## src/rtl/led_scan_decoder.sv

```systemverilog
// led_scan_decoder: reads back the bouncing-LED bus, tracks the lit position and
// direction, reports lock (all-ones) and flags steps that break the bounce sequence.
// Optional feature macro: LED_DEC_BOUNCE_STATS_EN enables the reversal counter
// (bounce_cnt); when undefined bounce_cnt is tied to zero.
module led_scan_decoder #(
    parameter int WIDTH   = 10,
    parameter int MAX_POS = 7,
    parameter int ERR_CW  = 8
) (
    input  logic              clk,
    input  logic              rst_n,
    input  logic [WIDTH-1:0]  led_in,
    input  logic              sample_en,
    output logic [3:0]        pos,
    output logic              dir,
    output logic              trk_valid,
    output logic              locked,
    output logic              err_pulse,
    output logic [1:0]        err_code,
    output logic [ERR_CW-1:0] err_count,
    output logic [15:0]       bounce_cnt
);

    localparam int         CW    = $clog2(WIDTH + 1);
    localparam logic [3:0] MAX_P = 4'(MAX_POS);

    localparam logic [1:0] E_NONE    = 2'd0;
    localparam logic [1:0] E_ILLEGAL = 2'd1;
    localparam logic [1:0] E_SEQ     = 2'd2;
    localparam logic [1:0] E_STALL   = 2'd3;

    typedef enum logic [1:0] {SYNC, ACQ, TRACK, LOCK} state_t;

    state_t            state, state_n;
    logic [3:0]        anchor, anchor_n;
    logic [3:0]        pos_n;
    logic              dir_n;
    logic              err_pulse_n;
    logic [1:0]        err_code_n;
    logic [ERR_CW-1:0] err_count_n;

    logic [CW-1:0]     ones;
    logic [3:0]        idx;
    logic              all_one;
    logic              one_hot;
    logic [3:0]        exp_pos;
    logic              exp_dir;
    logic              err_hit;
    logic [1:0]        err_kind;

    // Classify the bus: count set bits and remember the index of the (last) set bit.
    always_comb begin
        ones = '0;
        idx  = 4'd0;
        for (int i = 0; i < WIDTH; i++) begin
            if (led_in[i]) begin
                ones = ones + CW'(1);
                idx  = 4'(i);
            end
        end
    end

    assign all_one = &led_in;
    assign one_hot = (ones == CW'(1)) && (idx <= MAX_P);

    // Next position of the bounce from the current (pos, dir); the turnaround
    // step already carries the new direction.
    always_comb begin
        exp_pos = pos;
        exp_dir = dir;
        if (!dir) begin
            if (pos < MAX_P) begin
                exp_pos = pos + 4'd1;
                exp_dir = 1'b0;
            end else begin
                exp_pos = MAX_P - 4'd1;
                exp_dir = 1'b1;
            end
        end else begin
            if (pos > 4'd0) begin
                exp_pos = pos - 4'd1;
                exp_dir = 1'b1;
            end else begin
                exp_pos = 4'd1;
                exp_dir = 1'b0;
            end
        end
    end

    // Next-state and next-output logic; everything holds unless strobed,
    // except err_pulse which drops back to zero.
    always_comb begin
        state_n     = state;
        anchor_n    = anchor;
        pos_n       = pos;
        dir_n       = dir;
        err_pulse_n = 1'b0;
        err_code_n  = err_code;
        err_count_n = err_count;
        err_hit     = 1'b0;
        err_kind    = E_NONE;
        if (sample_en) begin
            if (all_one) begin
                state_n = LOCK;
            end else begin
                unique case (state)
                    SYNC: begin
                        if (one_hot) begin
                            anchor_n = idx;
                            state_n  = ACQ;
                        end
                    end
                    ACQ: begin
                        // Two adjacent one-hot samples establish position and direction.
                        if (!one_hot) begin
                            state_n = SYNC;
                        end else if (idx == anchor + 4'd1) begin
                            pos_n   = idx;
                            dir_n   = 1'b0;
                            state_n = TRACK;
                        end else if (anchor != 4'd0 && idx == anchor - 4'd1) begin
                            pos_n   = idx;
                            dir_n   = 1'b1;
                            state_n = TRACK;
                        end else begin
                            anchor_n = idx;
                        end
                    end
                    TRACK: begin
                        if (!one_hot) begin
                            err_hit  = 1'b1;
                            err_kind = E_ILLEGAL;
                        end else if (idx == exp_pos) begin
                            pos_n = idx;
                            dir_n = exp_dir;
                        end else if (idx == pos) begin
                            err_hit  = 1'b1;
                            err_kind = E_STALL;
                        end else begin
                            err_hit  = 1'b1;
                            err_kind = E_SEQ;
                        end
                    end
                    LOCK: begin
                        // Leaving lock produces transitional patterns; never an error.
                        state_n = SYNC;
                    end
                    default: state_n = SYNC;
                endcase
            end
            if (err_hit) begin
                err_pulse_n = 1'b1;
                err_code_n  = err_kind;
                if (err_count != '1)
                    err_count_n = err_count + ERR_CW'(1);
                state_n = SYNC;
            end
        end
    end

    // State and output registers with synchronous active-low reset.
    always_ff @(posedge clk) begin
        if (!rst_n) begin
            state     <= SYNC;
            anchor    <= 4'd0;
            pos       <= 4'd0;
            dir       <= 1'b0;
            err_pulse <= 1'b0;
            err_code  <= E_NONE;
            err_count <= '0;
        end else begin
            state     <= state_n;
            anchor    <= anchor_n;
            pos       <= pos_n;
            dir       <= dir_n;
            err_pulse <= err_pulse_n;
            err_code  <= err_code_n;
            err_count <= err_count_n;
        end
    end

    assign trk_valid = (state == TRACK);
    assign locked    = (state == LOCK);

`ifdef LED_DEC_BOUNCE_STATS_EN
    logic bounce_step;

    // A reversal is the legal tracked step from the top position back down.
    assign bounce_step = sample_en && (state == TRACK) && one_hot && !dir &&
                         (pos == MAX_P) && (idx == MAX_P - 4'd1);

    // Reversal counter, wraps naturally at 16 bits.
    always_ff @(posedge clk) begin
        if (!rst_n)
            bounce_cnt <= 16'd0;
        else if (bounce_step)
            bounce_cnt <= bounce_cnt + 16'd1;
    end
`else
    assign bounce_cnt = 16'd0;
`endif

endmodule

```

## config.mk

```make
export PLATFORM = ihp-sg13g2
export DESIGN_NAME = led_scan_decoder
export DESIGN_NICKNAME = d
export VERILOG_FILES = /design/src/rtl/led_scan_decoder.sv
export SDC_FILE = /design/constraint.sdc
export NUM_CORES = 1
export LEC_CHECK = 0
export ABC_AREA = 1
export BUFFER_PORTS_ARGS = -buffer_cell sg13g2_buf_2
export CAP_MARGIN = 20
export CORE_AREA = 17 17 130 88
export DETAILED_ROUTE_END_ITERATION = 8
export DIE_AREA = 0 0 147 105
export PLACE_DENSITY = 0.67
export SLEW_MARGIN = 0
export SYNTH_ARGS = -nofsm -noshare
export SYNTH_HDL_FRONTEND = slang
export SYNTH_SLANG_ARGS = --single-unit
```

## constraint.sdc

```tcl
create_clock -name clk -period 2.8 [get_ports clk]
set_input_delay 0.14 -clock clk [delete_from_list [all_inputs] [get_ports clk]]
set_output_delay 0.14 -clock clk [all_outputs]
set_load 0.01 [all_outputs]
```

==> results of run 1 <==
-- worst min path at each step --
stage | start | end | slack, ns
after floorplan | rst_n | err_count[1] | 0.23
after global placement | err_code[0] | err_code[0] | 0.28
after detailed placement | err_code[0] | err_code[0] | 0.28
after CTS | sample_en | err_pulse | 0.17
after global routing | sample_en | err_pulse | 0.19
final | sample_en | err_pulse | 0.17
-- kinds of logic (layout without fill, tap and decap cells) --
kind of cell,Yosys count,in the layout,synth area share
AND/OR/NAND/NOR,155,155,0.3876
buffers and inverters,54,76,0.1018
AO/OA/AOI/OAI,34,34,0.09580
flip-flops,22,22,0.3234
XOR/XNOR,20,20,0.08710
other,2,38,0.004355
-- cell usage in the layout, fill, tap and decap left out, types with 3 or more instances in the layout --
master,instances
a21oi_1,21
buf_1,4
buf_2,30
buf_4,5
dfrbpq_1,22
inv_1,35
nand2_1,51
nand2_2,8
nand2b_1,5
nand3_1,22
nor2_1,38
nor2_2,9
nor2b_1,7
nor3_1,6
o21ai_1,10
tiehi,22
tielo,16
xnor2_1,17
xor2_1,3
-- worst register-to-register path: cells and delay by family, from the launching register on --
family / cells / stage delay, ns
AOI/OAI and AO/OA: 3 / 0.30
buffers and inverters: 2 / 0.19
DFF: 1 / 0.23
and+or+nand+nor: 9 / 1.11
xor gates and xnor gates: 1 / 0.08
-- per-stage QoR --
| step | setup slack, ns | hold slack (ns) | util | cells | area [µm²] |
|---|---|---|---|---|---|
| 2_1_floorplan | 1.113 | 0.2303 | - | 323 | 3594 |
| 3_3_place_gp | 0.6491 | 0.2831 | 0.4907 | 338 | 3750 |
| 3_5_place_dp | 0.6171 | 0.2839 | 0.4907 | 338 | 3750 |
| 4_1_cts | 0.8166 | 0.1701 | 0.5017 | 345 | 3834 |
| 5_1_grt | 0.5049 | 0.1900 | 0.5017 | 345 | 3834 |
| 6_report | 0.7907 | 0.1739 | 0.5017 | 345 | 3834 |
-- synth_stat cells (all sizes together) (3+ instances only) --
library cell / number
a21oi: 22
and2: 3
buf: 19
dfrbpq: 22
inv: 35
nand2: 59
nand2b: 5
nand3: 22
nor2: 47
nor2b: 7
nor3: 6
o21ai: 10
xnor2: 17
xor2: 3
-- per-layer routing --
layer | up-vias | routed length (µm) | track usage
Metal2 | 765 | 2836 | 0.1201
Metal3 | 8 | 3296 | 0.1130
Metal4 | 0 | 19 | 0
Metal1 | 981 | - | -
Metal5 | - | 0 | 0
-- sequential cells by signal, summed over array words and instances, names as in the netlist --
signal and flops:
pos 4, state 2, err_count 8, dir 1, err_pulse 1, err_code 2, anchor 4
-- final cells by class --
cell class | count | area, µm²
Fill cell | 491 | 3808
Multi-Input combinational cell | 209 | 1901
Sequential cell | 22 | 1078
Timing Repair Buffer | 34 | 301.2
Tie cell | 38 | 275.8
Inverter | 35 | 194.1
Clock buffer | 5 | 72.58
Clock inverter | 2 | 10.89
-- power by group --
group / internal [W] / switching [W]
Combinational: 0.0000675 / 0.000109
Sequential: 0.000449 / 0.0000112
Clock: 0.0000680 / 0.0000714
==> impl_metrics.toml, run 1 <==
[power_and_ir_drop]
leakagePower_nw = 246.3
powerDensity_nw_per_um2 = 202.6
peakVddDrop_mv = 1.832
report.power.total_w = 0.0007768

[setup_path]
crit_required_ns = 2.87
path_buf_inv = 5
cpLargestDelayFamily = "simple AND/OR/NAND/NOR gates"
cp.depth = 19
path_class = "in2reg"
cp_common_cell = "nor2_1"
startpoint_type = "input pin"
crit_end = "err_count[1]"
ff2ff_setup_slack_ns = 0.80
cp-startpoint = "led_in[1]"
worst_setup_path_end_kind = "register"
cp_max_fo = 7
rr_startpoint = "pos[0]"
reg2reg_depth = 15
crit_arrival_ns = 2.08
slowest_delay_ns = 0.21
path_cells = "buf_2 -> inv_2 -> nand2_2 -> nand3_1 -> nand3_1 -> nand3_1 -> a21oi_1 -> inv_1 -> xnor2_1 -> inv_1 -> nor2_1 -> nor2_1 -> nand2_1 -> nor2_2 -> buf_1 -> nand2_2 -> nor2b_1 -> nor2_1 -> nor2_1"
cp_slowest_cell = "nand3_1"
r2r-end = "err_count[4]"

[floorplan]
start_util = 0.4361
ioPinCount = 47
die_h_um = 105
row_count = 18
core_um2 = 7642
taps = 0
die_w_um = 147
dieArea_um2 = 15440

[logic_synthesis]
synth_area_um2 = 3333
synth_flop_cell = "dfrbpq_1"
synth_area_leaders = "dfrbpq_1, nand2_1, nor2_1"
netlist_instances = 287
ys_ff_latch = 22
yosys.area.top_type = "dfrbpq_1"
synth_top_area_frac = 0.3234
yosys_warnings = 1
yosysUniqueCellTypes = 28
synth_area_per_cell_um2 = 11.61
ys_seq_area_frac = 0.3234

[status]
status = "completed"

[cts]
insertion_delay_ns = 0.19
postCtsSetupRepairBufs = 0
cts_made_buffers = 5
cts.clk_slew.worst_paths_ns = 0.04
cts_sinks = 22
hold_buffers = 0
clockBufferDepth = 2
cts_root_buffer = "buf_4"
cts_tree = "done"
htree_levels = 2
cts_resized = 0

[sta]
hold_viol = 0
setup_tns_ns = 0
setup-violations-final = 0
fmax_ghz = 0.4977
drv_fanout = 0
report.final.slew_viol_count = 0
grt_setup_unrepaired = "no"
period_minus_slack_ns = 2.009
slew_headroom = 0.8890
max_slew.worst_pin.slew_ns = 0.2783
clock_skew_ns = 0.002384
period_share = 0.7176

[grt]
grt_max_degree = 9
track_usage = 0.05827
gr-total-overflow = 0
antenna_found_initial = 0
grt_pass1_wl_um = 10470
grt_pass1_vias = 1946

[drt]
postRouteAntennaNets = 0
wl_per_cell_um = 17.83
drtIter0Drc = 107
dr.pass1.iters = 4
routed_wirelength_um = 6151
num_vias = 1754
drc = 0
vias_per_cell = 5.084

[placed_design]
port_buffers = 30
post-dp-hpwl_um = 5294
place_congestion = 0.4748

[layout]
nNetsFinal = 358
drive_gt1_frac = 0.1623
diodes = 0
syn2layout_area_growth_pct = 15.02

[min_path]
hold_class = "in2reg"
hold_path_depth = 3

[job]
drv_cap = 0
Power figures use the tool's default switching activity.
==> run 2, diff against run 1 <==
Settings changed: ABC_AREA 1 to 0, CORE_AREA 17 17 130 88 to 17 17 140 94, DIE_AREA 0 0 147 105 to 0 0 157 111, PLACE_DENSITY 0.67 to 0.65.
Clock period 2.8 ns to 1.98 ns, I/O delays scaled along.
==> run 2 against run 1 <==
  * Area after synthesis rose by 19%
  * Via count is 24% higher
  * Cell area rose by 17%
  * Clock power increased by 40%
  * Combinational power shrank 6%
  * Largest cell class unchanged
  * Sequential cell count did not move
  * Sequential share of layout area fell by 4.0 points
  * Setup slack got worse by 0.53 ns
==> impl_metrics.toml, run 2 <==
[status]
status = "completed"

[drt]
drtIter0Drc = 95
num_vias = 2174
routed_wirelength_um = 7701
wl_per_cell_um = 20.48
dr.pass1.iters = 4
postRouteAntennaNets = 0
drc = 0
vias_per_cell = 5.782

[setup_path]
cp-startpoint = "pos[1]"
ff2ff_setup_slack_ns = 0.27
cp_max_fo = 7
path_buf_inv = 2
crit_required_ns = 2.06
path_cells = "buf_1 -> a21oi_1 -> a21o_1 -> o21ai_1 -> xor2_1 -> or3_1 -> or4_1 -> and2_1 -> buf_1 -> or2_1 -> and3_1"
rr_startpoint = "pos[1]"
worst_setup_path_end_kind = "register"
reg2reg_depth = 11
cp_slowest_cell = "dfrbpq_1"
cpLargestDelayFamily = "simple AND/OR/NAND/NOR gates"
crit_arrival_ns = 1.80
startpoint_type = "register"
slowest_delay_ns = 0.24
cp.depth = 11
cp_common_cell = "buf_1"
path_class = "reg2reg"

[placed_design]
post-dp-hpwl_um = 6408
place_congestion = 0.4729
pre_cts_ws_ns = 0.1081
port_buffers = 30
dpl.cell_count = 369

[logic_synthesis]
yosys_warnings = 1
yosysUniqueCellTypes = 36
ys_ff_latch = 22
yosys.area.top_type = "dfrbpq_1"
synth.most_common_cell = "buf_1"
ys_seq_area_frac = 0.2714
netlist_instances = 308
synth_top_area_frac = 0.2714
synth_area_leaders = "dfrbpq_1, and2_1, buf_1"
synth_area_per_cell_um2 = 12.90
netlist_top_cells_count = "buf_1, nor2_1, and2_1, dfrbpq_1, a21oi_1"
synth_area_um2 = 3972
synth_flop_cell = "dfrbpq_1"

[sta]
slew_headroom = 0.8821
setup-violations-final = 0
hold_viol = 0
setup_tns_ns = 0
setup_slack_ns = 0.2654
period_minus_slack_ns = 1.715
clock_skew_ns = 0.004519
hold_slack_ns = 0.1133
max_slew.worst_pin.slew_ns = 0.2957
period_share = 0.8660
fmax_ghz = 0.5832
report.final.slew_viol_count = 0
grt_setup_unrepaired = "no"
drv_fanout = 0

[layout]
fin_cells = 376
final_cell_mix = "buf_2, buf_1, nor2_1"
fill_cells = 550
diodes = 0
multi_input_area_um2 = 2480
syn2layout_area_growth_pct = 12.70
seqCellArea_um2 = 1078
final_common_cell = "buf_2"
drive_gt1_frac = 0.1170
largest_reg_flops = 8
top_regs = "err_count (8), anchor (4), pos (4)"
top_register = "err_count"
nNetsFinal = 389

[floorplan]
taps = 0
ioPinCount = 47
die_h_um = 111
dieArea_um2 = 17430
row_count = 19
die_w_um = 157
start_util = 0.4518
core_um2 = 8791

[grt]
grt_pass1_vias = 2250
grt_pass1_wl_um = 12800
antenna_found_initial = 0
gr-total-overflow = 0
grt_max_degree = 9
track_usage = 0.06100

[cts]
clockBufferDepth = 2
cts.clk_slew.worst_paths_ns = 0.05
cts_resized = 0
hold_buffers = 0
postCtsSetupRepairBufs = 0
cts_made_buffers = 5
insertion_delay_ns = 0.19
cts_tree = "done"
cts_root_buffer = "buf_4"
cts_sinks = 22
htree_levels = 2

[job]
drv_cap = 0

[power_and_ir_drop]
powerDensity_nw_per_um2 = 218.4
leakagePower_nw = 280.7
peakVddDrop_mv = 5.986

[min_path]
hold_path_depth = 2
min_from = "sample_en"
hold_class = "in2reg"
-- run 2: final timing paths --
kind,endpoint
hold / removal,state[0]
setup / recovery,err_code[0]
setup reg to reg,err_code[0]
hold reg to reg,err_code[1]
-- run 2: cell type report --
type	instances	area share
Sequential cell	22	0.2408
Inverter	14	0.01702
Multi-Input combinational cell	236	0.5541
Tie cell	38	0.06161
Timing Repair Buffer	59	0.1078
Clock buffer	5	0.01621
Clock inverter	2	0.002432
-- run 2: metal layers --
| layer | vias up | track usage | routed length (µm) |
|---|---|---|---|
| Metal1 | 1168 | - | - |
| Metal2 | 982 | 0.1264 | 3609 |
| Metal3 | 24 | 0.1179 | 4031 |
| Metal4 | 0 | 0 | 60 |
| Metal5 | - | 0 | 0 |
-- run 2: cell families after synthesis --
group | Yosys count | share of synthesized area
compound gates | 58 | 0.1576
xor+xnor | 19 | 0.06944
buf+inv | 48 | 0.1005
flops | 22 | 0.2714
mux | 8 | 0.03655
other cells | 2 | 0.003655
simple gates | 151 | 0.3609
-- run 2: power breakdown --
group	internal, W	switching (W)	total [W]
Combinational	0.0000631	0.000103	0.000166
Clock	0.0000961	0.0000999	0.000196
Sequential	0.000610	0.00000498	0.000615
Total	0.000769	0.000208	0.000977
-- run 2: per-stage QoR --
stage | cell area (µm²) | total power [W] | util
floorplan | 4233 | 0.0007547 | -
global placement | 4393 | 0.0007843 | 0.4997
detailed placement | 4393 | 0.0007855 | 0.4997
CTS | 4476 | 0.0009821 | 0.5092
global route | 4476 | 0.001022 | 0.5092
finish | 4476 | 0.0009774 | 0.5092
==> run 3, diff against run 2 <==
Settings changed: MAX_ROUTING_LAYER set to Metal4, PLACE_DENSITY 0.65 to 0.68.
Clock period 1.98 ns to 1.4 ns, I/O delays scaled along.
==> run 3 against run 2 <==
  * Die area unchanged
  * Core utilization increased by 10 points
  * Register-to-register slack got worse by 0.49 ns
  * The flow now finishes with violations (setup timing)
  * Worst hold slack got worse by 0.036 ns
  * Fmax increased by 5.5%
  * Largest cell class unchanged
  * Sequential power increased by 41%
  * Via count increased by 17%
  * Highest routed layer unchanged
  * Sequential cell count unchanged
==> impl_metrics.toml, run 3 (synthesis gave the netlist of run 2 again) <==
[status]
status = "finished with violations"
violations = "setup timing"

[drt]
postRouteAntennaNets = 0
num_vias = 2554
routed_wirelength_um = 9375
vias_per_cell = 5.434
drtIter0Drc = 178
wl_per_cell_um = 19.95
dr.pass1.iters = 4
drc = 0

[floorplan]
start_util = 0.4518
row_count = 19
dieArea_um2 = 17430
ioPinCount = 47
die_w_um = 157
taps = 0
core_um2 = 8791
die_h_um = 111

[power_and_ir_drop]
swShare = 0.2263
pwr-share-comb = 0.219
report.power.total_w = 0.001486
intPower_w = 0.001149
leakagePower_nw = 229.3
pwr-share-clk = 0.195
powerDensity_nw_per_um2 = 276.0
seq_power_share = 0.585
p_switching_w = 0.0003362
peakVddDrop_mv = 4.985

[grt]
antenna_found_initial = 0
grt_max_degree = 9
grt_pass1_vias = 2566
grt_pass1_wl_um = 14800
gr-total-overflow = 0
track_usage = 0.09752

[sta]
period_share = 1.161
report.final.slew_viol_count = 0
drv_fanout = 0
setup-violations-final = 22
grt_setup_unrepaired = "yes"
fmax_ghz = 0.6151
max_slew.worst_pin.slew_ns = 0.1930
hold_viol = 0
slew_headroom = 0.9230
hold_slack_ns = 0.07742
period_minus_slack_ns = 1.626
setup_slack_ns = -0.2257
clock_skew_ns = 0.006103

[layout]
top_regs = "err_count (8), anchor (4), pos (4)"
syn2layout_area_growth_pct = 35.54
design_area_um2 = 5383
final_common_cell = "buf_1"
final_cell_mix = "buf_1, buf_2, tiehi"
drive_gt1_frac = 0.1872
nNetsFinal = 482
largest_reg_flops = 8
top_register = "err_count"
diodes = 0

[setup_path]
worst_setup_path_end_kind = "register"
crit_arrival_ns = 1.70
path_class = "reg2reg"
crit_required_ns = 1.47
cp_max_fo = 6
startpoint_type = "register"
ff2ff_setup_slack_ns = -0.23

[cts]
cts_made_buffers = 5
cts.clk_slew.worst_paths_ns = 0.05
insertion_delay_ns = 0.19
clockBufferDepth = 2
cts_tree = "done"
hold_buffers = 0
htree_levels = 2
cts_sinks = 22
cts_root_buffer = "buf_4"

[placed_design]
port_buffers = 30
pre_cts_ws_ns = -0.3730
post_dp_cell_area_um2 = 4944
post-dp-hpwl_um = 7082
place_congestion = 0.5979

[min_path]
hold_class = "in2reg"

[job]
drv_cap = 0
[run 3: power groups by stage]
stage / registers, W / clock network, W / logic, W
3_3_place_gp: 0.000880 / 0 / 0.000269
3_5_place_dp: 0.000880 / 0 / 0.000275
5_1_grt: 0.000869 / 0.000325 / 0.000360
2_1_floorplan: 0.000881 / 0 / 0.000195
4_1_cts: 0.000869 / 0.000300 / 0.000284
6_report: 0.000870 / 0.000290 / 0.000326
[run 3: final timing paths]
check	start	end	cells past startpoint
max	pos[0]	pos[2]	11
min	rst_n	err_count[6]	2
max reg2reg	pos[0]	pos[2]	11
min reg2reg	err_code[1]	err_code[1]	2
[run 3: what timing repair did]
action                                  in CTS  in global routing
setup buffers                               10                 15
endpoints found under the setup margin      21                 22
pin swaps                                   14                 19
resized for setup                            8                 23
[run 3: cell type report]
cell class | instances | area, µm²
clock inverter | 2 | 10.89
sequential | 22 | 1087
timing repair buffer | 152 | 1250
clock buffer | 6 | 79.83
inverter | 14 | 76.20
tie | 38 | 275.8
fill | 526 | 3407
multi-input combinational | 236 | 2604
[run 3: per-stage QoR]
| step | instances | setup TNS (ns) | utilization |
|---|---|---|---|
| finish | 470 | -3.273 | 0.6124 |
| global route | 470 | -5.790 | 0.6124 |
| CTS | 455 | -2.597 | 0.5843 |
| detailed placement | 437 | -6.460 | 0.5624 |
| global placement | 437 | -5.455 | 0.5624 |
| floorplan | 344 | -2.202 | - |
[run 3: critical path: stages (launching register included)]
cell      delay, ns
dfrbpq_2       0.21
or2_1          0.16
a21o_1         0.14
o21ai_1        0.11
xor2_1         0.10
or3_1          0.18
buf_2          0.09
or2_1          0.10
o21ai_1        0.05
nand3_1        0.12
buf_4          0.12
mux2_1         0.13
[run 3: metal layers]
layer   vias up  wire length, µm  global-route usage
Metal1     1361                -                   -
Metal2     1138             4766              0.1599
Metal3       55             4354              0.1251
Metal4        0              254                   0
Metal5        -                0                   -
